--- src/rtl/sum_accum_29b.sv ---
// rtl/sum_accum_29b.sv - block accumulator for the pipelined adder sum stream
// Sums blk_len samples into a DW+LW-bit total and holds it until downstream accepts.
module sum_accum_29b #(
   parameter int DW = 29,
   parameter int LW = 8
) (
   input  logic             clk,
   input  logic             rst,
   input  logic             start,
   input  logic [LW-1:0]    blk_len,
   input  logic [DW-1:0]    sum_in,
   input  logic             sum_valid,
   output logic             in_ready,
   output logic [DW+LW-1:0] acc_out,
   output logic             out_valid,
   input  logic             out_ready,
   output logic [15:0]      drop_cnt
);

   typedef enum logic [1:0] {IDLE, ACC, DONE} state_t;

   state_t           state_q, state_d;
   logic [LW-1:0]    len_q, cnt_q, cnt_inc;
   logic [DW+LW-1:0] acc_q;
   logic [15:0]      drop_q;
   logic             load, take, last;

   // A latched length of 0 wraps the counter exactly at 2^LW samples.
   assign cnt_inc = cnt_q + LW'(1);
   assign last    = (cnt_inc == len_q);

   assign in_ready  = (state_q == ACC);
   assign take      = in_ready & sum_valid;
   assign out_valid = (state_q == DONE);
   assign acc_out   = acc_q;
   assign drop_cnt  = drop_q;

   always_comb begin
      state_d = state_q;
      load    = 1'b0;
      case (state_q)
         IDLE: begin
            if (start) begin
               load    = 1'b1;
               state_d = ACC;
            end
         end
         ACC: begin
            if (sum_valid && last) state_d = DONE;
         end
         DONE: begin
            if (out_ready) begin
               if (start) begin
                  load    = 1'b1;
                  state_d = ACC;
               end else begin
                  state_d = IDLE;
               end
            end
         end
         default: state_d = IDLE;
      endcase
   end

   always_ff @(posedge clk) begin
      if (rst) begin
         state_q <= IDLE;
         len_q   <= '0;
         cnt_q   <= '0;
         acc_q   <= '0;
         drop_q  <= '0;
      end else begin
         state_q <= state_d;
         if (load) begin
            len_q <= blk_len;
            cnt_q <= '0;
            acc_q <= '0;
         end else if (take) begin
            cnt_q <= cnt_inc;
            acc_q <= acc_q + {{LW{1'b0}}, sum_in};
         end
         if (sum_valid && !in_ready && (drop_q != 16'hFFFF)) drop_q <= drop_q + 16'd1;
      end
   end

endmodule

--- config.mk ---
export PLATFORM = asap7
export DESIGN_NAME = sum_accum_29b
export DESIGN_NICKNAME = d
export VERILOG_FILES = /design/src/rtl/sum_accum_29b.sv
export SDC_FILE = /design/constraint.sdc
export NUM_CORES = 1
export LEC_CHECK = 0
export CORE_ASPECT_RATIO = 1.2
export CORE_MARGIN = 1.2
export CORE_UTILIZATION = 55
export CORNER = TC
export CTS_CLUSTER_SIZE = 24
export DETAILED_ROUTE_END_ITERATION = 7
export DONT_BUFFER_PORTS = 1
export GPL_TIMING_DRIVEN = 0
export PLACE_DENSITY_LB_ADDON = 0.25
export RECOVER_POWER = 50
export SLEW_MARGIN = 0
export SYNTH_ARGS = -nofsm -noshare
export SYNTH_HDL_FRONTEND = slang
export SYNTH_SLANG_ARGS = --single-unit
--- constraint.sdc ---
# times in ps, capacitances in fF
create_clock -name clk -period 500 [get_ports clk]
set_clock_uncertainty 5 [all_clocks]
set_input_delay 100 -clock clk [delete_from_list [all_inputs] [get_ports clk]]
set_output_delay 100 -clock clk [all_outputs]
set_load 0.5 [all_outputs]
==> reports/metrics.csv, run 1 <==
stage,metric,value,unit
outcome,status,completed,
flow_run,cap_violations,0,
worst_setup_path,r2r_start,acc_out[0]$_SDFFE_PP0P_,
layout,final_common_cell,INVx1,
worst_setup_path,crit_slowest_cell,DFFHQNx1,
sta,fin_crit,424.2,ps
detailed_routing,final_antenna_net_count,0,
clock_network,cts.hold.buffers_added,0,
layout,fillers,827,
floorplanning,core_area,153.8,um^2
pwr,ir_drop,2.002,mV
layout,multi_input_area,60.49,um^2
sta,period_share,0.8484,
clock_network,cts_sinks,71,
floorplanning,die_h,16.16,um
synthesis,yosys_warnings,1,
detailed_routing,drc,0,
sta,report.final.slew_viol_count,0,
clock_network,cts_tree,done,
worst_setup_path,critPathTopFamily,simple AND/OR/NAND/NOR gates,
worst_setup_path,crit_fanout,4,
worst_setup_path,cp_cell_sequence,INVx1 > AND2x2 > FAx1 > INVx1 > MAJx2 > MAJx2 > AO21x1 > AND5x1 > OA211x2 > OA211x2 > OR4x1 > NAND2x1,
detailed_routing,drt_iter0_drc,146,
clock_network,clock_latency,67,ps
worst_hold_path,min_from,out_ready,
sta,relSlewSlack,0.7683,
grt,track_usage,0.1030,
sta,hold_viol,0,
worst_hold_path,hold_end,state_q[1]$_SDFFE_PP0P_,
worst_setup_path,cp.arrival,474,ps
grt,grt_pass1_wl,2998,um
floorplanning,start_util,0.5641,
grt,use_m4,0.04607,
sta,setup_viol,0,
synthesis,syn_nets,776,
synthesis,syn_area,86.77,um^2
worst_setup_path,critPathKind,reg -> reg,
worst_setup_path,max_stage_delay,59,ps
detailed_routing,route.vias.total,6560,
pwr,p_per_area,4562,mW/mm^2
clock_network,clockRootBuffer,BUFx4,
clock_network,cts-htree-levels,3,
worst_setup_path,path_buf_inv,2,
worst_setup_path,r2r-end,acc_out[36]$_SDFFE_PP0P_,
worst_setup_path,reg2reg_slack,76,ps
layout,regArea,20.70,um^2
worst_setup_path,ff2ff_path_depth,12,
detailed_routing,drt-total-wl,1907,um
pwr,p_leak,85.19,nW
grt,use_m2,0.2007,
sta,hold_ws,34.33,ps
grt,busiest_layer,M3,
clock_network,cts_buffers,9,
sta,grt_setup_unrepaired,no,
detailed_routing,avgViaCountPerCell,7.727,
layout,final_cell_mix,"INVx1 (85), DFFHQNx1 (71), AND2x2 (66)",
synthesis,syn_inst,733,
placement,gp_congestion,0.5912,
layout,drive_gt1_frac,0.3672,
worst_hold_path,min_path_cells,2,
sta,max_clock_freq,2357,MHz
floorplanning,pin_count,97,
floorplanning,die_x,13.87,um
clock_network,cts_max_path_buffers,2,
layout,diodes,0,
synthesis,synth.distinct_cells,41,
detailed_routing,routedWlPerCell,2.246,um
synthesis,ys_seq_area_frac,0.2386,
synthesis,ys_ff_latch,71,
layout,layout.nets,787,
layout,syn2layout_area_growth,6.805,%
placement,io_buffers,0,
clock_network,clk_transition_reported_paths,29,ps
sta,fin_tns_setup,0,ps
clock_network,post_cts_resized,0,
grt,grt_max_degree,16,
grt,m3_usage,0.2206,
worst_setup_path,startpoint_type,register,
worst_hold_path,hold_class,in -> reg,
worst_setup_path,critical_path_required,550,ps
floorplanning,die_area,224.0,um^2
synthesis,syn_area_per_cell,0.1184,um^2
grt,grt_overflow,0,
worst_setup_path,end_kind,register,
sta,tightest_slew,74.15,ps
grt,grt_pass1_vias,6257,
placement,hpwl,1499,um
clock_network,post-cts-setup-buffers,0,
detailed_routing,dr.pass1.iters,4,
floorplanning,rows,50,
registers in the layout (all words and copies together), names as in the netlist:
signal and flops:
acc_out 37, drop_cnt 16, cnt_q 8, len_q 8
state_q 2
through the flow:
step / instances / setup WS (ps) / cell area [um^2] / power [mW] / utilization
after global placement: 833 / 57.09 / 89.68 / 0.2709 / 0.5830
after floorplan: 733 / 76.81 / 86.77 / 0.2621 / -
after global routing: 849 / 62.15 / 92.67 / 0.4334 / 0.6025
final: 849 / 75.82 / 92.67 / 0.4228 / 0.6025
after CTS: 849 / 75.59 / 92.70 / 0.4235 / 0.6027
after detailed placement: 833 / 54.97 / 89.68 / 0.2719 / 0.5830
layout make-up:
class,count,area share
buffer,25,0.01967
clock buffer,11,0.01935
clock inverter,5,0.01322
inverter,85,0.04012
multi-input combinational,552,0.6528
sequential,71,0.2234
tap,100,0.03147
worst reg2reg max path, stage by stage, from the launching register on:
cell,delay (ps)
DFFHQNx1,59
INVx1,20
AND2x2,28
FAx1,29
INVx1,17
MAJx2,30
MAJx2,34
AO21x1,28
AND5x1,30
OA211x2,42
OA211x2,37
OR4x1,40
NAND2x1,14
report_power, final:
group / internal [mW] / total, mW / leakage, nW / switching, mW
Clock: 0.0798 / 0.157 / 3.27 / 0.0777
Combinational: 0.0415 / 0.0864 / 66.3 / 0.0449
Sequential: 0.174 / 0.179 / 15.7 / 0.00520
per-layer routing:
metal / vias up / routed length, um / part of all wire
M1: 2575 / - / -
M2: 3518 / 663 / 0.35
M3: 391 / 953 / 0.50
M4: 76 / 201 / 0.11
M5: 0 / 88 / 0.046
M6: 0 / 0 / 0
M7: - / 0 / 0
synth_stat cells:
cell      count  area share
INVx1        84       0.042
DFFHQNx1     71        0.24
AND2x2       66       0.067
AND3x1       57       0.057
XNOR2x2      56        0.10
NAND2x1      45       0.045
OR3x1        45       0.045
OAI21x1      34       0.046
OA211x2      31       0.042
AO21x1       29       0.029
BUFx2        24       0.020
NOR2x1       24       0.024
OR2x2        24       0.024
OA21x2       21       0.025
MAJx2        14       0.021
OR4x1        14       0.016
AND4x1       13       0.015
AO22x1       12       0.018
AOI21x1      10       0.013
AO32x1        8       0.011
XOR2x2        6       0.011
AND5x1        5      0.0067
AO221x1       5      0.0084
AOI211x1      5       0.010
AO31x2        4       0.011
AO211x2       3      0.0081
NOR3x1        3      0.0055
OA31x2        3      0.0076
OR5x1         3      0.0040
AND2x4        2      0.0034
AOI22x1       2      0.0034
AO222x2       1      0.0020
AOI221x1      1      0.0024
BUFx3         1      0.0010
FAx1          1      0.0024
INVx2         1     0.00067
NAND3x1       1      0.0018
OA22x2        1      0.0017
OR3x2         1      0.0012
OR5x2         1      0.0015
XNOR2x1       1      0.0020
cell families (layout without fill, tap and decap cells):
group	after synthesis	count (layout)	synth area share
adders and majority gates	15	15	0.02353
AOI/OAI and AO/OA	170	170	0.2379
DFF	71	71	0.2386
and+or+nand+nor	304	304	0.3191
xor gates and xnor gates	63	63	0.1166
buffers and inverters	110	126	0.06419
worst max-delay path by stage:
stage / start / end / slack (ps) / cells after the start
6_report: acc_out[0]$_SDFFE_PP0P_ / acc_out[36]$_SDFFE_PP0P_ / 76 / 12
5_1_grt: acc_out[0]$_SDFFE_PP0P_ / acc_out[36]$_SDFFE_PP0P_ / 62 / 12
4_1_cts: acc_out[0]$_SDFFE_PP0P_ / acc_out[36]$_SDFFE_PP0P_ / 76 / 12
3_5_place_dp: sum_in[0] / acc_out[36]$_SDFFE_PP0P_ / 55 / 11
3_3_place_gp: sum_in[0] / acc_out[36]$_SDFFE_PP0P_ / 57 / 11
2_1_floorplan: sum_in[0] / acc_out[36]$_SDFFE_PP0P_ / 77 / 11
(Power assumes the default switching activity.)
==> run 2: changes to the inputs <==
--- a/config.mk
+++ b/config.mk
@@ -5,6 +5,7 @@
 export SDC_FILE = /design/constraint.sdc
 export NUM_CORES = 1
 export LEC_CHECK = 0
+export ABC_AREA = 1
 export CORE_ASPECT_RATIO = 1.2
 export CORE_MARGIN = 1.2
 export CORE_UTILIZATION = 55
==> constraint.sdc (replaced) <==
# times in ps, capacitances in fF
create_clock -name clk -period 376 [get_ports clk]
set_clock_uncertainty 5 [all_clocks]
set_input_delay 75.2 -clock clk [delete_from_list [all_inputs] [get_ports clk]]
set_output_delay 75.2 -clock clk [all_outputs]
set_load 0.5 [all_outputs]
==> run 2 against run 1 <==
- total power grew 34%
- largest cell class unchanged
- worst setup slack lost 61 ps
- wire length shrank 5.0%
- non-clock buffer count shrank 4
- register-to-register slack lost 61 ps
- global-route usage shrank 0.60 points
- maximum frequency grew 17%
- synthesized cell count grew 4.5%
- die area grew 3.6%
==> reports/metrics.csv, run 2 <==
stage,metric,value,unit,change
outcome,status,completed,,unchanged
worst_setup_path,crit_slowest_cell,DFFHQNx2,,was DFFHQNx1
worst_setup_path,cp.depth,11,,was 12
synthesis,ys_seq_area_frac,0.2288,,was 0.2386
layout,diodes,0,,unchanged
sta,fin_crit,361.6,ps,was 424.2 ps
synthesis,ys.flop_type,DFFHQNx1,,unchanged
worst_setup_path,path_buf_inv,2,,unchanged
worst_setup_path,crit_fanout,10,,was 4
synthesis,synth.area.top_cells,"DFFHQNx1 (23%), AOI21x1 (10%), XOR2x2 (8.3%)",,"was DFFHQNx1 (24%), XNOR2x2 (10%), AND2x2 (6.7%)"
floorplanning,die_x,14.11,um,was 13.87 um
placement,hpwl,1492,um,was 1499 um
pwr,ir_drop,1.870,mV,was 2.002 mV
clock_network,cts_tree,done,,unchanged
layout,final_cells,884,,was 849
sta,hold_viol,0,,unchanged
synthesis,netlist.area_leader.share,0.2288,,was 0.2386
flow_run,cap_violations,0,,unchanged
clock_network,post-cts-setup-buffers,0,,unchanged
layout,fillers,888,,was 827
layout,final_common_cell,INVx1,,unchanged
synthesis,yosys_warnings,1,,unchanged
detailed_routing,maxUsedRoutingLayer,M5,,unchanged
clock_network,cts_max_path_buffers,2,,unchanged
worst_setup_path,cp.arrival,414,ps,was 474 ps
detailed_routing,dr_wl_m4,198,um,was 201 um
synthesis,synth_top_area_cell,DFFHQNx1,,unchanged
detailed_routing,route.vias.total,6120,,was 6560
sta,fin_tns_setup,0,ps,unchanged
detailed_routing,wl_m2,605,um,was 663 um
worst_hold_path,min_path_cells,2,,unchanged
detailed_routing,dr.pass1.iters,3,,was 4
worst_setup_path,reg2reg_slack,14,ps,was 76 ps
detailed_routing,drc,0,,unchanged
worst_setup_path,cp_cell_sequence,NOR2x2 > AND3x4 > AND3x4 > NAND2x2 > NOR2x2 > NAND3x2 > OAI21x1 > INVx6 > BUFx12f > NAND3x1 > AOI21x1,,was INVx1 > AND2x2 > FAx1 > INVx1 > MAJx2 > MAJx2 > AO21x1 > AND5x1 > OA211x2 > OA211x2 > OR4x1 > NAND2x1
pwr,p_leak,87.17,nW,was 85.19 nW
worst_setup_path,end_kind,register,,unchanged
sta,grt_setup_unrepaired,no,,unchanged
sta,hold_ws,10.28,ps,was 34.33 ps
synthesis,yosysMostFrequentCell,INVx1,,unchanged
grt,track_usage,0.09709,,was 0.1030
sta,tightest_slew,99.61,ps,was 74.15 ps
sta,report.final.slew_viol_count,0,,unchanged
grt,grt_pass1_wl,2859,um,was 2998 um
layout,drive_gt1_frac,0.3312,,was 0.3672
synthesis,synth.distinct_cells,35,,was 41
detailed_routing,wl_m3,925,um,was 953 um
clock_network,cts_sinks,71,,unchanged
synthesis,async_flop_share,0,,unchanged
worst_hold_path,hold_class,in -> reg,,unchanged
synthesis,ys_ff_latch,71,,unchanged
synthesis,syn_area,90.47,um^2,was 86.77 um^2
placement,dp.cells,868,,was 833
clock_network,clockRootBuffer,BUFx4,,unchanged
pwr,p_per_area,5941,mW/mm^2,was 4562 mW/mm^2
sta,relSlewSlack,0.6887,,was 0.7683
worst_setup_path,ff2ff_path_depth,11,,was 12
clock_network,post_cts_resized,0,,unchanged
sta,period_share,0.9618,,was 0.8484
floorplanning,pin_count,97,,unchanged
worst_setup_path,startpoint_type,register,,unchanged
detailed_routing,drt-total-wl,1812,um,was 1907 um
detailed_routing,drt_iter0_drc,62,,was 146
clock_network,cts_buffers,9,,unchanged
clock_network,cts-htree-levels,3,,unchanged
worst_setup_path,critPathKind,reg -> reg,,unchanged
layout,final_cell_mix,"INVx1 (123), AOI21x1 (79), NAND2x1 (72)",,"was INVx1 (85), DFFHQNx1 (71), AND2x2 (66)"
floorplanning,core_area,160.6,um^2,was 153.8 um^2
grt,grt_max_degree,13,,was 16
layout,largest_reg_flops,37,,unchanged
clock_network,clock_latency,65,ps,was 67 ps
worst_setup_path,max_stage_delay,77,ps,was 59 ps
layout,syn2layout_area_growth,5.238,%,was 6.805%
detailed_routing,routedWlPerCell,2.050,um,was 2.246 um
detailed_routing,avgViaCountPerCell,6.923,,was 7.727
sta,max_clock_freq,2765,MHz,was 2357 MHz
placement,gp_congestion,0.5737,,was 0.5912
floorplanning,start_util,0.5633,,was 0.5641
synthesis,syn_area_per_cell,0.1181,um^2,was 0.1184 um^2
floorplanning,rows,51,,was 50
clock_network,cts.hold.buffers_added,0,,unchanged
grt,grt_pass1_vias,6015,,was 6257
synthesis,synthTopCellsByCount,"INVx1 (116), AOI21x1 (79), NAND2x1 (72)",,"was INVx1 (84), DFFHQNx1 (71), AND2x2 (66)"
floorplanning,die_h,16.45,um,was 16.16 um
worst_setup_path,critPathTopFamily,simple AND/OR/NAND/NOR gates,,unchanged
layout,layout.nets,820,,was 787
detailed_routing,final_antenna_net_count,0,,unchanged
placement,io_buffers,0,,unchanged
grt,grt_overflow,0,,unchanged
sta,setup_viol,0,,unchanged
pwr,total_power,0.5656,mW,was 0.4228 mW
clock_network,clk_transition_reported_paths,26,ps,was 29 ps
worst_setup_path,critical_path_required,429,ps,was 550 ps
floorplanning,die_area,232.0,um^2,was 224.0 um^2
synthesis,syn_inst,766,,was 733
synthesis,syn_nets,809,,was 776
[run 2: cell count changes in the layout (fill, tap and decap cells not counted), moves of 26 or more]
cell,before,now
AND3x1,57,10
AOI21x1,10,79
INVx1,85,123
NAND2x1,45,72
NOR2x1,24,50
OA21x2,21,58
OR3x1,45,4
XOR2x2,6,47
[run 2: metrics by stage]
| stage | util | setup slack [ps] | instance area, um^2 |
|---|---|---|---|
| after floorplan | - | 37.75 | 90.47 |
| after global placement | 0.5818 | 12.13 | 93.44 |
| after detailed placement | 0.5818 | 8.874 | 93.44 |
| after CTS | 0.5936 | 12.65 | 95.34 |
| after global routing | 0.5928 | 1.814 | 95.21 |
| final | 0.5928 | 14.36 | 95.21 |
[run 2: path summary, 6_finish.rpt]
check,start,endpoint
max reg2reg,drop_cnt[0]$_SDFFE_PP0P_,drop_cnt[13]$_SDFFE_PP0P_
max,drop_cnt[0]$_SDFFE_PP0P_,drop_cnt[13]$_SDFFE_PP0P_
min,rst,drop_cnt[0]$_SDFFE_PP0P_
min reg2reg,acc_out[31]$_SDFFE_PP0P_,acc_out[31]$_SDFFE_PP0P_
[run 2: cell type report]
cell class,count,area [um^2],area share
Sequential cell,71,20.72,0.2176
Clock buffer,13,1.648,0.01730
Buffer,21,2.289,0.02404
Multi-Input combinational cell,547,61.51,0.6461
Tap cell,102,2.974,0.03124
Clock inverter,3,0.2479,0.002603
Inverter,127,5.817,0.06110
[run 2: cells by family after synthesis]
logic type,after synthesis,synth area share
AOI/OAI and AO/OA,241,0.2917
and+or+nand+nor,223,0.2406
buffers and inverters,148,0.09122
xor gates and xnor gates,82,0.1454
DFF,71,0.2288
adders and majority gates,1,0.002256
[run 2: power by group]
part           total (mW)  switching [mW]  internal (mW)
registers           0.241         0.00728          0.234
clock network       0.172          0.0874         0.0849
logic               0.152          0.0844         0.0679
total               0.566           0.179          0.386
[run 2: layer usage]
metal  GRT usage  vias to the layer above
M7             0                        -
M4       0.04292                       60
M3        0.2120                      295
M5       0.03254                        0
M2        0.1826                     3289
M1             -                     2476
M6             0                        0
==> run 3: changes to the inputs <==
--- a/config.mk
+++ b/config.mk
@@ -16,6 +16,7 @@
 export GPL_TIMING_DRIVEN = 0
 export PLACE_DENSITY_LB_ADDON = 0.25
 export RECOVER_POWER = 50
+export SETUP_SLACK_MARGIN = 15.0
 export SLEW_MARGIN = 0
 export SYNTH_ARGS = -nofsm -noshare
 export SYNTH_HDL_FRONTEND = slang
==> run 3 against run 2 <==
- maximum frequency increased by 4.7%
- sequential share of layout area down 0.055 points
- total power grew 0.11%
- via count increased by 0.67%
- cell area increased by 0.18%
- first-iteration DRC count is 13% higher
- wire length increased by 0.11%
- combinational power about the same
- sequential cell count is the same
- die area did not move
- cell count increased by 0.23%
- clock power is essentially flat
- critical path type unchanged
==> reports/metrics.csv, run 3 (same netlist as run 2, synthesis figures left out) <==
stage,metric,value,unit,change
sta,fin_crit,345.4,ps,was 361.6 ps
clock_network,clock_latency,65,ps,about the same
sta,max_clock_freq,2895,MHz,was 2765 MHz
worst_setup_path,critPathTopFamily,simple AND/OR/NAND/NOR gates,,unchanged
worst_hold_path,hold_class,in -> reg,,unchanged
pwr,power.net_switching,0.1795,mW,was 0.1791 mW
floorplanning,pin_count,97,,unchanged
pwr,clockPowerShare,0.304,,was 0.305
pwr,switching_share,0.3169,,was 0.3166
sta,grt_setup_unrepaired,no,,unchanged
worst_setup_path,path_buf_inv,2,,unchanged
sta,hold_viol,0,,unchanged
clock_network,cts_tree,done,,unchanged
floorplanning,die_x,14.11,um,unchanged
clock_network,cts_buffers,9,,unchanged
floorplanning,core_area,160.6,um^2,unchanged
detailed_routing,routedWlPerCell,2.047,um,was 2.050 um
clock_network,cts.hold.buffers_added,0,,unchanged
worst_setup_path,critical_path_required,421,ps,was 429 ps
sta,tightest_slew,96.55,ps,was 99.61 ps
worst_setup_path,end_kind,register,,unchanged
layout,final_common_cell,INVx1,,unchanged
grt,grt_pass1_vias,6021,,was 6015
grt,track_usage,0.09705,,was 0.09709
detailed_routing,avgViaCountPerCell,6.954,,was 6.923
grt,grt_pass1_wl,2859,um,unchanged
worst_setup_path,startpoint_type,register,,unchanged
pwr,pwr-share-seq,0.425,,was 0.426
worst_setup_path,critPathKind,reg -> reg,,unchanged
pwr,intPower,0.3867,mW,was 0.3865 mW
layout,largest_reg_flops,37,,unchanged
layout,fin_area,95.38,um^2,was 95.21 um^2
layout,layout.nets,822,,was 820
floorplanning,die_area,232.0,um^2,unchanged
clock_network,cts_sinks,71,,unchanged
layout,syn2layout_area_growth,5.431,%,was 5.238%
worst_setup_path,cp.arrival,390,ps,was 414 ps
clock_network,cts_max_path_buffers,2,,unchanged
layout,diodes,0,,unchanged
sta,setup_viol,0,,unchanged
placement,post_dp_cell_area,93.44,um^2,unchanged
grt,grt_max_degree,13,,unchanged
worst_setup_path,crit_slowest_cell,DFFHQNx1,,was DFFHQNx2
detailed_routing,final_antenna_net_count,0,,unchanged
pwr,total_power,0.5663,mW,was 0.5656 mW
placement,io_buffers,0,,unchanged
layout,final_cell_mix,"INVx1 (122), AOI21x1 (79), NAND2x1 (72)",,"was INVx1 (123), AOI21x1 (79), NAND2x1 (72)"
worst_setup_path,crit_fanout,10,,unchanged
detailed_routing,drc,0,,unchanged
pwr,comb_power_share,0.270,,about the same
sta,relSlewSlack,0.6983,,was 0.6887
placement,gp_congestion,0.5737,,unchanged
clock_network,clockRootBuffer,BUFx4,,unchanged
outcome,status,completed,,unchanged
placement,hpwl,1492,um,unchanged
pwr,p_leak,87.45,nW,was 87.17 nW
layout,drive_gt1_frac,0.3329,,was 0.3312
clock_network,cts-htree-levels,3,,unchanged
worst_setup_path,cp_cell_sequence,NOR2x2 > AND3x4 > AND3x4 > NAND2x2 > NOR2x2 > NAND3x2 > OAI21x1 > INVx6 > BUFx12f > NAND3x1 > AOI21x1,,unchanged
detailed_routing,route.vias.total,6161,,was 6120
detailed_routing,drt-total-wl,1814,um,was 1812 um
detailed_routing,drt_iter0_drc,70,,was 62
sta,period_share,0.9186,,was 0.9618
detailed_routing,dr.pass1.iters,3,,unchanged
floorplanning,start_util,0.5633,,unchanged
grt,grt_overflow,0,,unchanged
sta,fin_tns_setup,0,ps,unchanged
floorplanning,rows,51,,unchanged
sta,report.final.slew_viol_count,0,,unchanged
pwr,p_per_area,5937,mW/mm^2,was 5941 mW/mm^2
flow_run,cap_violations,0,,unchanged
pwr,ir_drop,1.875,mV,was 1.870 mV
floorplanning,die_h,16.45,um,unchanged
worst_setup_path,max_stage_delay,76,ps,was 77 ps
clock_network,clk_transition_reported_paths,27,ps,was 26 ps
[run 3: metal layers]
metal / up-vias / track usage / part of all wire / wire length (um)
M6: 0 / 0 / 0 / 0
M5: 0 / 0.03254 / 0.045 / 81
M7: - / 0 / 0 / 0
M1: 2480 / - / - / -
M4: 62 / 0.04292 / 0.11 / 195
M3: 298 / 0.2117 / 0.51 / 927
M2: 3321 / 0.1828 / 0.34 / 609
[run 3: cell type report]
class | instances | area, um^2
tap | 102 | 2.974
sequential | 71 | 20.70
timing repair buffer | 2 | 0.1750
buffer | 21 | 2.289
clock buffer | 13 | 1.648
fill | 886 | 65.23
inverter | 127 | 5.832
multi-input combinational | 547 | 61.51
clock inverter | 3 | 0.2479
[run 3: power by group through the flow]
stage / logic [mW] / registers, mW / clock network (mW)
after floorplan: 0.138 / 0.250 / 0
after global placement: 0.151 / 0.250 / 0
after detailed placement: 0.152 / 0.250 / 0
after CTS: 0.153 / 0.241 / 0.174
after global routing: 0.160 / 0.241 / 0.182
final: 0.153 / 0.241 / 0.172
[run 3: worst reg2reg max path: cells and delay by family, from the launching register on]
family	cells	stage delay, ps
simple gates	7	164
flops	1	76
buf+inv	2	47
compound gates	2	40
[run 3: path summary, 6_finish.rpt]
kind | endpoint | slack [ps] | startpoint | cells past startpoint
setup / recovery | drop_cnt[13]$_SDFFE_PP0P_ | 31 | drop_cnt[0]$_SDFFE_PP0P_ | 11
hold / removal | state_q[1]$_SDFFE_PP0P_ | 12 | out_ready | 2
setup reg to reg | drop_cnt[13]$_SDFFE_PP0P_ | 31 | drop_cnt[0]$_SDFFE_PP0P_ | 11
hold reg to reg | acc_out[31]$_SDFFE_PP0P_ | 56 | acc_out[31]$_SDFFE_PP0P_ | 1
[run 3: per-stage QoR]
stage | setup WS [ps] | hold WS [ps] | cells | util
after CTS | 16.07 | 10.57 | 885 | 0.5941
after global routing | 17.82 | 8.898 | 886 | 0.5939
final | 30.62 | 11.98 | 886 | 0.5939
after global placement | 12.13 | 55.40 | 868 | 0.5818
after floorplan | 37.75 | 52.63 | 766 | -
after detailed placement | 8.874 | 56.88 | 868 | 0.5818
[run 3: repair_timing]
| item | in CTS | in global routing |
|---|---|---|
| resized for setup | 0 | 1 |
| setup endpoints to repair | 10 | 5 |
| setup buffers | 1 | 1 |
| pin swaps | 1 | 0 |
